File: config.mk
export PLATFORM = ihp-sg13g2
export DESIGN_NAME = uart_io
export DESIGN_NICKNAME = d
export VERILOG_FILES = /design/src/rtl/uart_pkg.sv /design/src/rtl/uart_rx_fifo.sv /design/src/rtl/uart_io.sv
export SDC_FILE = /design/constraint.sdc
export NUM_CORES = 1
export LEC_CHECK = 0
export CAP_MARGIN = 20
export CORE_ASPECT_RATIO = 0.9
export CORE_UTILIZATION = 45
export CTS_CLUSTER_SIZE = 4
export DETAILED_ROUTE_END_ITERATION = 6
export DONT_BUFFER_PORTS = 1
export SYNTH_ARGS = -nofsm -noshare
export SYNTH_HDL_FRONTEND = slang
export SYNTH_SLANG_ARGS = --single-unit
File: constraint.sdc
create_clock -name clk -period 1.85 [get_ports clk]
set_input_delay 0.185 -clock clk [delete_from_list [all_inputs] [get_ports clk]]
set_output_delay 0.185 -clock clk [all_outputs]
set_load 0.01 [all_outputs]
File: src/rtl/uart_pkg.sv
// Shared UART types: TX/RX state encodings, io_err bit positions, line levels.
package uart_pkg;

    typedef enum logic [2:0] {
        TX_IDLE,
        TX_START,
        TX_DATA,
        TX_PAR,
        TX_STOP
    } tx_state_e;

    typedef enum logic [2:0] {
        RX_IDLE,
        RX_START,
        RX_DATA,
        RX_PAR,
        RX_STOP
    } rx_state_e;

    localparam int ERR_ANY     = 4;
    localparam int ERR_PARITY  = 3;
    localparam int ERR_FRAME   = 2;
    localparam int ERR_OVERRUN = 1;
    localparam int ERR_LOST    = 0;

    localparam logic START_BIT = 1'b0;
    localparam logic STOP_BIT  = 1'b1;

    function automatic logic even_par(input logic [7:0] d);
        return ^d;
    endfunction

endpackage

File: src/rtl/uart_rx_fifo.sv
// Synchronous first-word-fall-through byte FIFO for received UART data.
// Latency: a push is visible on rdat_o/empty_o the cycle after it is written.
// Backpressure: push is dropped when full unless a pop frees a slot in the same cycle.
module uart_rx_fifo #(
    parameter int DEPTH = 16
) (
    input  logic       clk,
    input  logic       rst,
    input  logic       push_i,
    input  logic [7:0] wdat_i,
    input  logic       pop_i,
    output logic [7:0] rdat_o,
    output logic       full_o,
    output logic       empty_o
);

    localparam int AW = $clog2(DEPTH);

    logic [7:0]  mem_q [DEPTH];
    logic [AW:0] wr_ptr_q, wr_ptr_d;
    logic [AW:0] rd_ptr_q, rd_ptr_d;
    logic        do_push, do_pop;

    assign empty_o = (wr_ptr_q == rd_ptr_q);
    assign full_o  = (wr_ptr_q[AW] != rd_ptr_q[AW]) && (wr_ptr_q[AW-1:0] == rd_ptr_q[AW-1:0]);
    assign do_pop  = pop_i && !empty_o;
    assign do_push = push_i && (!full_o || do_pop);

    assign wr_ptr_d = wr_ptr_q + {{AW{1'b0}}, do_push};
    assign rd_ptr_d = rd_ptr_q + {{AW{1'b0}}, do_pop};

    // Head is forced to zero while empty so the output has a defined reset value.
    assign rdat_o = empty_o ? 8'h00 : mem_q[rd_ptr_q[AW-1:0]];

    always_ff @(posedge clk) begin
        if (rst) begin
            wr_ptr_q <= '0;
            rd_ptr_q <= '0;
        end else begin
            wr_ptr_q <= wr_ptr_d;
            rd_ptr_q <= rd_ptr_d;
        end
    end

    always_ff @(posedge clk) begin
        if (do_push) begin
            mem_q[wr_ptr_q[AW-1:0]] <= wdat_i;
        end
    end

endmodule

File: src/rtl/uart_io.sv
// UART byte bridge (8N1, or 8E1 when UART_PARITY_EN is defined) with RX FIFO and sticky errors.
// Latency: TX start bit one cycle after accept; RX byte visible one cycle after stop sample.
// Backpressure: io_out_rdy only in TX idle; RX bytes arriving to a full, unpopped FIFO are dropped.
module uart_io
    import uart_pkg::*;
#(
    parameter int CLK_HZ   = 100000000,
    parameter int BAUD     = 115200,
    parameter int RX_DEPTH = 16
) (
    input  logic       clk,
    input  logic       rst,
    input  logic       uart_rxd,
    output logic       uart_txd,
    input  logic [7:0] io_out_data,
    input  logic       io_out_vld,
    output logic       io_out_rdy,
    output logic [7:0] io_in_data,
    output logic       io_in_vld,
    input  logic       io_in_rdy,
    output logic [4:0] io_err,
    input  logic       err_clr
);

    localparam int CPB = CLK_HZ / BAUD;
    localparam int CW  = $clog2(CPB);
    localparam logic [CW-1:0] CPB_LAST  = CW'(CPB - 1);
    localparam logic [CW-1:0] HALF_LAST = CW'(CPB / 2 - 1);

    tx_state_e     tx_state_q, tx_state_d;
    logic [CW-1:0] tx_cnt_q, tx_cnt_d;
    logic [2:0]    tx_bit_q, tx_bit_d;
    logic [7:0]    tx_byte_q, tx_byte_d;
    logic          tx_txd_q, tx_txd_d;
    logic          tx_rdy_q;

    always_comb begin
        tx_state_d = tx_state_q;
        tx_cnt_d   = tx_cnt_q + 1'b1;
        tx_bit_d   = tx_bit_q;
        tx_byte_d  = tx_byte_q;
        case (tx_state_q)
            TX_IDLE: begin
                tx_cnt_d = '0;
                if (io_out_vld && tx_rdy_q) begin
                    tx_byte_d  = io_out_data;
                    tx_state_d = TX_START;
                end
            end
            TX_START: begin
                if (tx_cnt_q == CPB_LAST) begin
                    tx_cnt_d   = '0;
                    tx_bit_d   = '0;
                    tx_state_d = TX_DATA;
                end
            end
            TX_DATA: begin
                if (tx_cnt_q == CPB_LAST) begin
                    tx_cnt_d = '0;
                    if (tx_bit_q == 3'd7) begin
`ifdef UART_PARITY_EN
                        tx_state_d = TX_PAR;
`else
                        tx_state_d = TX_STOP;
`endif
                    end else begin
                        tx_bit_d = tx_bit_q + 3'd1;
                    end
                end
            end
            TX_PAR: begin
                if (tx_cnt_q == CPB_LAST) begin
                    tx_cnt_d   = '0;
                    tx_state_d = TX_STOP;
                end
            end
            TX_STOP: begin
                if (tx_cnt_q == CPB_LAST) begin
                    tx_cnt_d   = '0;
                    tx_state_d = TX_IDLE;
                end
            end
            default: tx_state_d = TX_IDLE;
        endcase

        // Line level is registered from the next state so the start bit leaves the cycle after accept.
        case (tx_state_d)
            TX_START: tx_txd_d = START_BIT;
            TX_DATA:  tx_txd_d = tx_byte_d[tx_bit_d];
            TX_PAR:   tx_txd_d = even_par(tx_byte_d);
            default:  tx_txd_d = STOP_BIT;
        endcase
    end

    always_ff @(posedge clk) begin
        if (rst) begin
            tx_state_q <= TX_IDLE;
            tx_cnt_q   <= '0;
            tx_bit_q   <= '0;
            tx_byte_q  <= '0;
            tx_txd_q   <= STOP_BIT;
            tx_rdy_q   <= 1'b0;
        end else begin
            tx_state_q <= tx_state_d;
            tx_cnt_q   <= tx_cnt_d;
            tx_bit_q   <= tx_bit_d;
            tx_byte_q  <= tx_byte_d;
            tx_txd_q   <= tx_txd_d;
            tx_rdy_q   <= (tx_state_d == TX_IDLE);
        end
    end

    assign uart_txd   = tx_txd_q;
    assign io_out_rdy = tx_rdy_q;

    logic          rxd_meta_q, rxd_sync_q, rxd_prev_q;
    rx_state_e     rx_state_q, rx_state_d;
    logic [CW-1:0] rx_cnt_q, rx_cnt_d;
    logic [2:0]    rx_bit_q, rx_bit_d;
    logic [7:0]    rx_shift_q, rx_shift_d;
`ifdef UART_PARITY_EN
    logic          rx_par_bad_q, rx_par_bad_d;
`endif
    logic          rx_push, rx_pop, fifo_full, fifo_empty;
    logic          set_lost, set_frame, set_parity, set_overrun;

    assign io_in_vld = !fifo_empty;
    assign rx_pop    = io_in_vld && io_in_rdy;

    always_comb begin
        rx_state_d  = rx_state_q;
        rx_cnt_d    = rx_cnt_q + 1'b1;
        rx_bit_d    = rx_bit_q;
        rx_shift_d  = rx_shift_q;
`ifdef UART_PARITY_EN
        rx_par_bad_d = rx_par_bad_q;
`endif
        rx_push     = 1'b0;
        set_lost    = 1'b0;
        set_frame   = 1'b0;
        set_parity  = 1'b0;
        set_overrun = 1'b0;
        case (rx_state_q)
            RX_IDLE: begin
                rx_cnt_d = '0;
                if (rxd_prev_q && !rxd_sync_q) begin
                    rx_state_d = RX_START;
                end
            end
            RX_START: begin
                if (rx_cnt_q == HALF_LAST) begin
                    rx_cnt_d = '0;
                    rx_bit_d = '0;
                    if (rxd_sync_q != START_BIT) begin
                        set_lost   = 1'b1;
                        rx_state_d = RX_IDLE;
                    end else begin
                        rx_state_d = RX_DATA;
                    end
                end
            end
            RX_DATA: begin
                if (rx_cnt_q == CPB_LAST) begin
                    rx_cnt_d   = '0;
                    rx_shift_d = {rxd_sync_q, rx_shift_q[7:1]};
                    if (rx_bit_q == 3'd7) begin
`ifdef UART_PARITY_EN
                        rx_state_d = RX_PAR;
`else
                        rx_state_d = RX_STOP;
`endif
                    end else begin
                        rx_bit_d = rx_bit_q + 3'd1;
                    end
                end
            end
`ifdef UART_PARITY_EN
            RX_PAR: begin
                if (rx_cnt_q == CPB_LAST) begin
                    rx_cnt_d     = '0;
                    rx_par_bad_d = (rxd_sync_q != even_par(rx_shift_q));
                    rx_state_d   = RX_STOP;
                end
            end
`endif
            RX_STOP: begin
                if (rx_cnt_q == CPB_LAST) begin
                    rx_cnt_d   = '0;
                    rx_state_d = RX_IDLE;
                    if (rxd_sync_q != STOP_BIT) begin
                        set_frame = 1'b1;
                    end
`ifdef UART_PARITY_EN
                    else if (rx_par_bad_q) begin
                        set_parity = 1'b1;
                    end
`endif
                    else if (fifo_full && !rx_pop) begin
                        set_overrun = 1'b1;
                    end else begin
                        rx_push = 1'b1;
                    end
                end
            end
            default: rx_state_d = RX_IDLE;
        endcase
    end

    always_ff @(posedge clk) begin
        if (rst) begin
            rxd_meta_q <= 1'b1;
            rxd_sync_q <= 1'b1;
            rxd_prev_q <= 1'b1;
            rx_state_q <= RX_IDLE;
            rx_cnt_q   <= '0;
            rx_bit_q   <= '0;
            rx_shift_q <= '0;
`ifdef UART_PARITY_EN
            rx_par_bad_q <= 1'b0;
`endif
        end else begin
            rxd_meta_q <= uart_rxd;
            rxd_sync_q <= rxd_meta_q;
            rxd_prev_q <= rxd_sync_q;
            rx_state_q <= rx_state_d;
            rx_cnt_q   <= rx_cnt_d;
            rx_bit_q   <= rx_bit_d;
            rx_shift_q <= rx_shift_d;
`ifdef UART_PARITY_EN
            rx_par_bad_q <= rx_par_bad_d;
`endif
        end
    end

    uart_rx_fifo #(
        .DEPTH (RX_DEPTH)
    ) u_rx_fifo (
        .clk     (clk),
        .rst     (rst),
        .push_i  (rx_push),
        .wdat_i  (rx_shift_q),
        .pop_i   (rx_pop),
        .rdat_o  (io_in_data),
        .full_o  (fifo_full),
        .empty_o (fifo_empty)
    );

    logic [3:0] err_q, err_d, err_set;
    logic       any_q;

    // A new error in the clearing cycle survives the clear.
    always_comb begin
        err_set              = '0;
        err_set[ERR_PARITY]  = set_parity;
        err_set[ERR_FRAME]   = set_frame;
        err_set[ERR_OVERRUN] = set_overrun;
        err_set[ERR_LOST]    = set_lost;
        err_d                = (err_clr ? 4'b0000 : err_q) | err_set;
    end

    always_ff @(posedge clk) begin
        if (rst) begin
            err_q <= '0;
            any_q <= 1'b0;
        end else begin
            err_q <= err_d;
            any_q <= |err_d;
        end
    end

    always_comb begin
        io_err          = '0;
        io_err[3:0]     = err_q;
        io_err[ERR_ANY] = any_q;
    end

endmodule
==> flow_metrics.env, run 1 <==
export IMPL_dp_cells=977
export IMPL_dieArea_sq_um=54600
export IMPL_n_antenna_cell=0
export IMPL_grt_use_total=0.0687
export IMPL_p_total_mw=9.82
export IMPL_synth_distinct_cells=39
export IMPL_clockBufferDepth=3
export IMPL_drcViolationCount=0
export IMPL_setup_viol=0
export IMPL_first_iter_violations=269
export IMPL_maxSlewHeadroom=0.841
export IMPL_powerDensity_nw_per_um2=474
export IMPL_place_area_sq_um=18800
export IMPL_yosysWarnings=1
export IMPL_io_pins=30
export IMPL_insertion_delay_ps=380
export IMPL_overflow=0
export IMPL_grt_max_degree=51
export IMPL_num_tap_cells=0
export IMPL_cp_max_fo=7
export IMPL_dp_hpwl_mm=20.0
export IMPL_firstDrtPassIters=4
export IMPL_vias_per_cell=5.74
export IMPL_grt_pass1_wl_mm=43.7
export IMPL_placementRows=49
export IMPL_max_clock_freq_mhz=573
export IMPL_io_buffers=0
export IMPL_numCtsBuffers=49
export IMPL_drt_wl_total_mm=28.2
export IMPL_instances_no_fill=1056
export IMPL_vias=6059
export IMPL_clk_pin_slew_ps=30
export IMPL_place_ws_ps=88.1
export IMPL_drive_gt1_frac=0.0795
export IMPL_irDropWorstVdd_mv=10.3
export IMPL_tightest_slew_ps=400
export IMPL_cap_violations=0
export IMPL_worst_hold_path_type="input port to register"
export IMPL_gp_congestion=0.496
export IMPL_antenna_found_initial=0
export IMPL_fin_skew_ps=8.90
export IMPL_slew_violations=0
export IMPL_die_h_um=223
export IMPL_start_util=0.459
export IMPL_syn_avg_cell_area_sq_um=22.0
export IMPL_violations="fanout limit"
export IMPL_fin_crit_sh=0.944
export IMPL_core_sq_um=38700
export IMPL_ys_seq_area_frac=0.541
export IMPL_synth_flop_cell="dfrbpq_1"
export IMPL_status="complete, but fails checks"
export IMPL_worst_setup_path_start_kind="register"
export IMPL_ant_nets=0
export IMPL_cts_root_buf="buf_8"
export IMPL_min_period_ps=1750
export IMPL_ctsHtreeMaxLevel=5
export IMPL_p_leak_nw=1250
export IMPL_synth_ff_latch_count=196
export IMPL_critPathCaptureType="output pin"
export IMPL_worstPathArrival_ps=1560
export IMPL_syn_area_sq_um=17700
export IMPL_critical_path_class="register to output pin"
export IMPL_wl_per_cell_um=26.7
export IMPL_hold_viol=0
export IMPL_syn_to_final_growth_pct=16.6
export IMPL_cts_sinks=196
export IMPL_cts_tree="done"
export IMPL_die_x_um=244
export IMPL_drv_fanout=1
export IMPL_cp_required_ps=1660
export IMPL_layout_nets=1068
export IMPL_rsz0062_at_grt="true"
export IMPL_layout_setup_ws_ps=104
export IMPL_grt_pass1_vias=6427
export IMPL_fin_area_sq_um=20700
export IMPL_synthCells=805
-- cell usage in the layout, fill, tap and decap left out, types with 16 or more instances in the layout --
cell / n
buf_8: 35
nor2_1: 52
mux4_1: 40
nor3_1: 16
inv_1: 17
mux2_1: 129
o21ai_1: 17
a21oi_1: 39
xnor2_1: 24
dfrbpq_1: 196
buf_16: 16
nand2_1: 60
xor2_1: 21
and2_1: 19
tiehi: 196
buf_1: 41
nand3_1: 22
-- critical path, cell delays in order, from the launching register on --
cell and delay, ps:
dfrbpq_1 260, buf_4 190, buf_2 170, mux4_1 210, mux4_1 210, and2_1 140
-- report_power, final --
group          switching [mW]  total, mW  internal [mW]
combinational           0.118      0.184         0.0656
sequential             0.0175       5.78           5.76
clock                    1.28       3.86           2.57
total                    1.42       9.82           8.40
-- through the flow --
| stage | TNS (ps) | hold WS [ps] | util |
|---|---|---|---|
| after detailed placement | 0 | 251 | 0.485 |
| after CTS | 0 | 4.03 | 0.531 |
| after global routing | -73.6 | 4.88 | 0.535 |
| after global placement | 0 | 246 | 0.485 |
| final | 0 | 20.9 | 0.535 |
| after floorplan | 0 | 243 | - |
-- area by class of cell --
type,instances,area (sq um)
tie,196,1420
clock buffer,49,1500
timing repair buffer,77,806
inverter,13,70.8
fill,2026,18000
sequential,196,9600
clock inverter,4,21.8
multi-input combinational,521,7270
-- metal layers --
metal   vias to the layer above  wire length (um)  share of wire  global-route usage
Metal1                     3305                 -              -                   -
Metal2                     2709             14900           0.53               0.161
Metal3                       45             13100           0.46               0.117
Metal4                        0               189         0.0067                   0
Metal5                        -                 0              0                   0
-- registers in the layout (all words and copies together) (netlist names), 3 cells and up --
| signal | flops |
|---|---|
| u_rx_fifo.mem_q | 128 |
| rx_cnt_q | 10 |
| tx_cnt_q | 10 |
| rx_shift_q | 8 |
| tx_byte_q | 8 |
| u_rx_fifo.rd_ptr_q | 5 |
| u_rx_fifo.wr_ptr_q | 5 |
| err_q | 4 |
| rx_bit_q | 3 |
| rx_state_q | 3 |
| tx_bit_q | 3 |
| tx_state_q | 3 |
-- logic make-up after synthesis --
kind of cell              after synthesis  share of synthesized area
other                                   1                   0.000409
xor gates and xnor gates               45                     0.0368
muxes                                 169                      0.218
DFF                                   196                      0.541
buffers and inverters                  87                     0.0489
AOI/OAI and AO/OA                      65                     0.0350
and+or+nand+nor                       242                      0.120
-- cells in the mapped netlist, types with 2 or more instances --
cell type        n  area (sq um)
dfrbpq_1       196          9600
xor2_1          21           305
or3_1            2          25.4
buf_4           19           276
nor4_1           5          54.4
xnor2_1         24           348
nand2b_2         2          29.0
buf_2           10          90.7
inv_1           13          70.8
nor3_1          16           145
nand2_1         60           435
nand4_1         11           120
nand2b_1         9          81.6
nand3b_1         2          25.4
a21oi_1         39           354
nand2_2          3          32.7
and3_1           5          63.5
o21ai_1         17           154
nor2b_1         12           109
nor2b_2          3          38.1
and4_1           4          58.1
mux4_1          40          1520
mux2_1         129          2340
a22oi_1          2          21.7
buf_8            5           118
dlygate4sd2_1    3          43.5
a21o_1           6          76.2
nand3_1         22           200
and2_1          19           172
nor2_1          53           385
buf_1           37           269
or2_1            9          81.6
-- repair_timing --
item,CTS,global route
setup buffers,0,2
hold buffers,15,0
setup endpoints to repair,8,27
resized for setup,6,11
hold endpoints to repair,53,0
pin swaps,0,2
-- worst paths after layout --
check,start,depth (start not counted),endpoint,slack [ps]
setup / recovery,u_rx_fifo.rd_ptr_q[0],5,io_in_data[6],100
hold / removal,rst,2,tx_cnt_q[3],20
setup reg to reg,rx_cnt_q[5],8,u_rx_fifo.mem_q[4][3],110
hold reg to reg,rxd_meta_q,1,rxd_sync_q,280
Note: power is estimated with default switching activity, not from simulation.
==> run 2, diff against run 1 <==
- CORE_ASPECT_RATIO: 0.9 -> 0.8
==> run 2 against run 1 <==
The run still ends with fanout limit unresolved. Via count grew 1.5%. Flip-flop and latch count is the same. Final cell count grew 1.6%. Hold slack gained 10 ps. Utilization grew 0.59 points. Count of clock-buffer cells in the layout is the same. Design area grew 0.59%. Clock skew shrank 1.3 ps. Non-clock buffer count grew 17. Setup slack lost 7.7 ps. Global-route usage grew 0.24 points. Total power grew 0.21%. Largest power group unchanged.
==> flow_metrics.env, run 2 (synthesized netlist as in run 1, its figures left out) <==
export IMPL_cpPeakStageDelay_ps=220
export IMPL_reg2reg_from="u_rx_fifo.wr_ptr_q[3]"
export IMPL_grt_use_total=0.0712
export IMPL_cp_max_fo=7
export IMPL_violations="fanout limit"
export IMPL_cts_sinks=196
export IMPL_cts_root_buf="buf_8"
export IMPL_numCtsBuffers=49
export IMPL_pwr_share_clk=0.394
export IMPL_grt_pass1_vias=6692
export IMPL_cts_tree="done"
export IMPL_ctsHtreeMaxLevel=5
export IMPL_core_sq_um=38500
export IMPL_num_tap_cells=0
export IMPL_worst_path_most_repeated_cell="mux4_1"
export IMPL_busiest_layer="Metal2"
export IMPL_grt_use_metal4=0
export IMPL_antenna_found_initial=0
export IMPL_final_util=0.541
export IMPL_switching_share=0.146
export IMPL_use_metal2=0.160
export IMPL_setup_viol=0
export IMPL_first_iter_violations=251
export IMPL_cp_required_ps=1660
export IMPL_drcViolationCount=0
export IMPL_placementRows=46
export IMPL_place_area_sq_um=18900
export IMPL_die_x_um=257
export IMPL_tightest_slew_ps=335
export IMPL_slew_violations=0
export IMPL_wl_per_cell_um=26.7
export IMPL_netSwitchingPower_mw=1.44
export IMPL_insertion_delay_ps=380
export IMPL_status="complete, but fails checks"
export IMPL_dieArea_sq_um=54600
export IMPL_hold_start="rst"
export IMPL_min_period_ps=1750
export IMPL_pwr_share_comb=0.019
export IMPL_worst_setup_path_start_kind="register"
export IMPL_die_h_um=213
export IMPL_whs_path_depth=2
export IMPL_n_antenna_cell=0
export IMPL_io_pins=30
export IMPL_use_metal3=0.127
export IMPL_clockBufferDepth=3
export IMPL_finalSetupTns_ps=0
export IMPL_syn_to_final_growth_pct=17.3
export IMPL_holdPathEnd="tx_cnt_q[0]"
export IMPL_cap_violations=0
export IMPL_worstRegToRegCells=8
export IMPL_crit_chain="buf_2 -> buf_1 -> buf_4 -> mux4_1 -> mux4_1 -> and2_1"
export IMPL_max_clock_freq_mhz=570
export IMPL_slowest_stage="dfrbpq_1"
export IMPL_grt_max_degree=51
export IMPL_regToRegEndpoint="u_rx_fifo.mem_q[10][5]"
export IMPL_fin_skew_ps=7.63
export IMPL_rrSetupSlack_ps=170
export IMPL_clk_pin_slew_ps=30
export IMPL_grt_pass1_wl_mm=45.0
export IMPL_irDropWorstVdd_mv=7.20
export IMPL_critPathCaptureType="output pin"
export IMPL_hold_viol=0
export IMPL_worst_hold_path_type="input port to register"
export IMPL_critical_path_class="register to output pin"
export IMPL_crit_buf_inv=3
export IMPL_start_util=0.461
export IMPL_ant_nets=0
export IMPL_gp_congestion=0.439
export IMPL_io_buffers=0
export IMPL_p_total_mw=9.84
export IMPL_final_cell_mix="dfrbpq_1 (196), tiehi (196), mux2_1 (129), nand2_1 (59), buf_1 (58)"
export IMPL_intPower_mw=8.40
export IMPL_vias=6150
export IMPL_drv_fanout=1
export IMPL_vias_per_cell=5.73
export IMPL_rsz0062_at_grt="false"
export IMPL_layout_nets=1085
export IMPL_worstPathArrival_ps=1570
export IMPL_overflow=0
export IMPL_dp_hpwl_mm=20.5
export IMPL_seqPwrFrac=0.587
export IMPL_path_delay_family="buffers and inverters"
export IMPL_powerDensity_nw_per_um2=473
export IMPL_drive_gt1_frac=0.0783
export IMPL_firstDrtPassIters=4
export IMPL_drt_wl_total_mm=28.7
export IMPL_maxSlewHeadroom=0.866
export IMPL_fin_area_sq_um=20800
export IMPL_largest_reg_flops=128
export IMPL_whs_ps=31.4
export IMPL_fin_crit_sh=0.948
export IMPL_p_leak_nw=1230
run 2: changes by cell type in the layout (fill, tap and decap cells not counted), sizes merged:
cell  previous run  this run
buf            111       128
run 2: worst reg2reg max path, stage by stage (launching register included):
cell      delay (ps)
dfrbpq_1         230
xor2_1           130
nor4_1           240
nand2_1          210
and3_1           160
and2_1           130
nand2_1           80
buf_1            190
mux2_1           200
run 2: how the worst max path moves through the flow:
stage / slack [ps] / cells past startpoint / to / startpoint
floorplan: 430 / 5 / io_in_data[0] / u_rx_fifo.rd_ptr_q[2]
global placement: 170 / 7 / u_rx_fifo.mem_q[9][1] / rx_cnt_q[0]
detailed placement: 130 / 7 / u_rx_fifo.mem_q[13][5] / rx_cnt_q[0]
finish: 100 / 6 / io_in_data[5] / u_rx_fifo.rd_ptr_q[0]
CTS: -10 / 6 / io_in_data[7] / u_rx_fifo.rd_ptr_q[2]
global route: 4 / 7 / uart_txd / tx_cnt_q[0]
run 2: metal layers:
layer / part of all wire / vias to the layer above / wire length, um
Metal2: 0.51 / 2776 / 14500
Metal1: - / 3341 / -
Metal4: 0.0038 / 0 / 109
Metal5: 0 / - / 0
Metal3: 0.49 / 33 / 14100
run 2: area by class of cell:
class	count	area (sq um)
clock inverters	4	21.8
clock buffers	49	1500
tie cells	196	1420
flip-flops and latches	196	9600
fillers	2028	17700
repair buffers	94	927
multi-input cells	521	7270
inverters	13	70.8
run 2: per-stage QoR:
| step | setup slack, ps | instances |
|---|---|---|
| finish | 96.7 | 1073 |
| global route | 4.11 | 1073 |
| CTS | -11.4 | 1061 |
| detailed placement | 132 | 993 |
| global placement | 174 | 993 |
| floorplan | 434 | 1000 |
run 2: repair_timing:
item | CTS | global route
gates resized for setup | 9 | 10
pin swaps | 0 | 1
endpoints found under the hold margin | 53 | 0
hold buffers | 15 | 0
endpoints found under the setup margin | 8 | 50
setup buffers | 0 | 3
run 2: power by group through the flow:
| stage | logic, mW | registers (mW) | clock network (mW) |
|---|---|---|---|
| 2_1_floorplan | 0.139 | 5.82 | 0 |
| 3_3_place_gp | 0.143 | 5.83 | 0 |
| 3_5_place_dp | 0.143 | 5.83 | 0 |
| 4_1_cts | 0.173 | 5.78 | 3.92 |
| 5_1_grt | 0.208 | 5.78 | 4.11 |
| 6_report | 0.183 | 5.78 | 3.88 |
==> run 3, diff against run 2 <==
- CELL_PAD_IN_SITES_DETAIL_PLACEMENT: default -> 1
- CELL_PAD_IN_SITES_GLOBAL_PLACEMENT: default -> 1
- PLACE_DENSITY_LB_ADDON: default -> 0.1
==> run 3 against run 2 <==
The flow still finishes with violations (fanout limit). Maximum frequency rose by 0.51%. Register-to-register slack worse by 60 ps. Hold slack improved by 15 ps. Clock power about the same. First-iteration DRC count down 5.2%. Sequential share of layout area up 0.057 points. Combinational power is 5% higher. Wire length grew 13%. Die area is the same. Critical path type is now register to register. Utilization decreased by 0.057 points. Count of clock-buffer cells in the layout unchanged. Global-route usage increased by 0.84 points.
==> flow_metrics.env, run 3 (synthesized netlist as in run 1, its figures left out) <==
export IMPL_violations="fanout limit"
export IMPL_first_iter_violations=238
export IMPL_layout_nets=1079
export IMPL_die_x_um=257
export IMPL_grt_max_degree=51
export IMPL_num_tap_cells=0
export IMPL_slowest_stage="dfrbpq_1"
export IMPL_cts_sinks=196
export IMPL_cp_required_ps=2100
export IMPL_rrSetupSlack_ps=110
export IMPL_powerDensity_nw_per_um2=474
export IMPL_drcViolationCount=0
export IMPL_drv_fanout=1
export IMPL_slew_violations=0
export IMPL_hold_start="rst"
export IMPL_fin_area_sq_um=20800
export IMPL_n_antenna_cell=0
export IMPL_start_util=0.461
export IMPL_die_h_um=213
export IMPL_fin_skew_ps=6.00
export IMPL_metal4_length_um=328
export IMPL_fin_crit_sh=0.943
export IMPL_status="complete, but fails checks"
export IMPL_wl_metal3_mm=15.0
export IMPL_largest_reg_flops=128
export IMPL_tightest_slew_ps=427
export IMPL_cap_violations=0
export IMPL_dp_hpwl_mm=23.4
export IMPL_max_clock_freq_mhz=573
export IMPL_antenna_found_initial=0
export IMPL_cp_max_fo=7
export IMPL_ctsHtreeMaxLevel=5
export IMPL_irDropWorstVdd_mv=17.3
export IMPL_clk_pin_slew_ps=30
export IMPL_gp_congestion=0.436
export IMPL_crit_chain="nor2b_2 -> nand3_1 -> buf_4 -> nor4_2 -> nand4_1 -> buf_1 -> nor2b_1 -> buf_2 -> mux2_1"
export IMPL_io_pins=30
export IMPL_cpPeakStageDelay_ps=220
export IMPL_vias_per_cell=5.96
export IMPL_maxSlewHeadroom=0.830
export IMPL_placementRows=46
export IMPL_final_util=0.540
export IMPL_numCtsBuffers=49
export IMPL_hold_viol=0
export IMPL_place_area_sq_um=18800
export IMPL_firstDrtPassIters=4
export IMPL_io_buffers=0
export IMPL_clockBufferDepth=3
export IMPL_overflow=0
export IMPL_reg2reg_from="rx_cnt_q[6]"
export IMPL_vias=6357
export IMPL_cts_tree="done"
export IMPL_cts_root_buf="buf_8"
export IMPL_ant_nets=0
export IMPL_highest_layer="Metal5"
export IMPL_grt_pass1_vias=7115
export IMPL_wl_metal2_mm=17.0
export IMPL_grt_pass1_wl_mm=50.3
export IMPL_p_leak_nw=1140
export IMPL_critical_path_class="register to register"
export IMPL_worst_hold_path_type="input port to register"
export IMPL_drt_wl_total_mm=32.4
export IMPL_dieArea_sq_um=54600
export IMPL_worst_setup_path_start_kind="register"
export IMPL_min_period_ps=1740
export IMPL_wl_per_cell_um=30.3
export IMPL_final_common_cell="tiehi"
export IMPL_syn_to_final_growth_pct=17.2
export IMPL_grt_use_total=0.0796
export IMPL_core_sq_um=38500
export IMPL_worstPathArrival_ps=2000
export IMPL_drive_gt1_frac=0.0834
export IMPL_whs_ps=46.1
export IMPL_setup_viol=0
export IMPL_insertion_delay_ps=380
export IMPL_critPathCaptureType="register"
export IMPL_final_cell_mix="tiehi (196), dfrbpq_1 (195), mux2_1 (129), nand2_1 (60), nor2_1 (53)"
export IMPL_cp_startpoint="rx_cnt_q[6]"
[run 3: cell count changes in the layout (fill, tap and decap cells not counted), sizes merged]
cell,previous run,this run
buf,128,122
[run 3: layout make-up]
class                           instances  area, sq um
Fill cell                            2323        17700
Sequential cell                       196         9600
Multi-Input combinational cell        521         7270
Clock buffer                           49         1500
Tie cell                              196         1420
Timing Repair Buffer                   88          904
Inverter                               13         70.8
Clock inverter                          4         21.8
[run 3: where the power goes]
| group | total, mW | internal, mW | switching [mW] |
|---|---|---|---|
| Clock | 3.88 | 2.57 | 1.31 |
| Combinational | 0.192 | 0.0653 | 0.126 |
| Sequential | 5.78 | 5.76 | 0.0178 |
[run 3: critical path, delay by kind of cell (launching register included)]
family / cells / cell delay [ps]
DFF: 1 / 220
muxes: 1 / 200
buffers and inverters: 3 / 480
and+or+nand+nor: 5 / 730
[run 3: worst paths after layout]
kind | to | cells past startpoint
hold reg to reg | rxd_sync_q | 1
hold / removal | tx_cnt_q[0] | 2
setup reg to reg | u_rx_fifo.mem_q[7][7] | 9
setup / recovery | u_rx_fifo.mem_q[7][7] | 9
[run 3: through the flow]
stage	setup TNS, ps	instances	total power, mW	worst slack [ps]
2_1_floorplan	0	1000	5.96	434
3_3_place_gp	0	984	5.97	108
3_5_place_dp	0	984	5.98	48.0
4_1_cts	0	1052	9.90	9.51
5_1_grt	-8.04	1067	10.1	-5.45
6_report	0	1067	9.85	106
[run 3: per-layer routing]
metal,GRT usage,vias up
Metal2,0.188,2951
Metal3,0.135,76
Metal5,0,-
Metal1,-,3326
Metal4,0,4
[run 3: repair_timing]
item / 4_1_cts / 5_1_grt
hold buffers: 15 / 0
setup buffers: 0 / 7
hold endpoints to repair: 53 / 0
endpoints found under the setup margin: 8 / 62
pin swaps: 0 / 2
resized for setup: 8 / 9
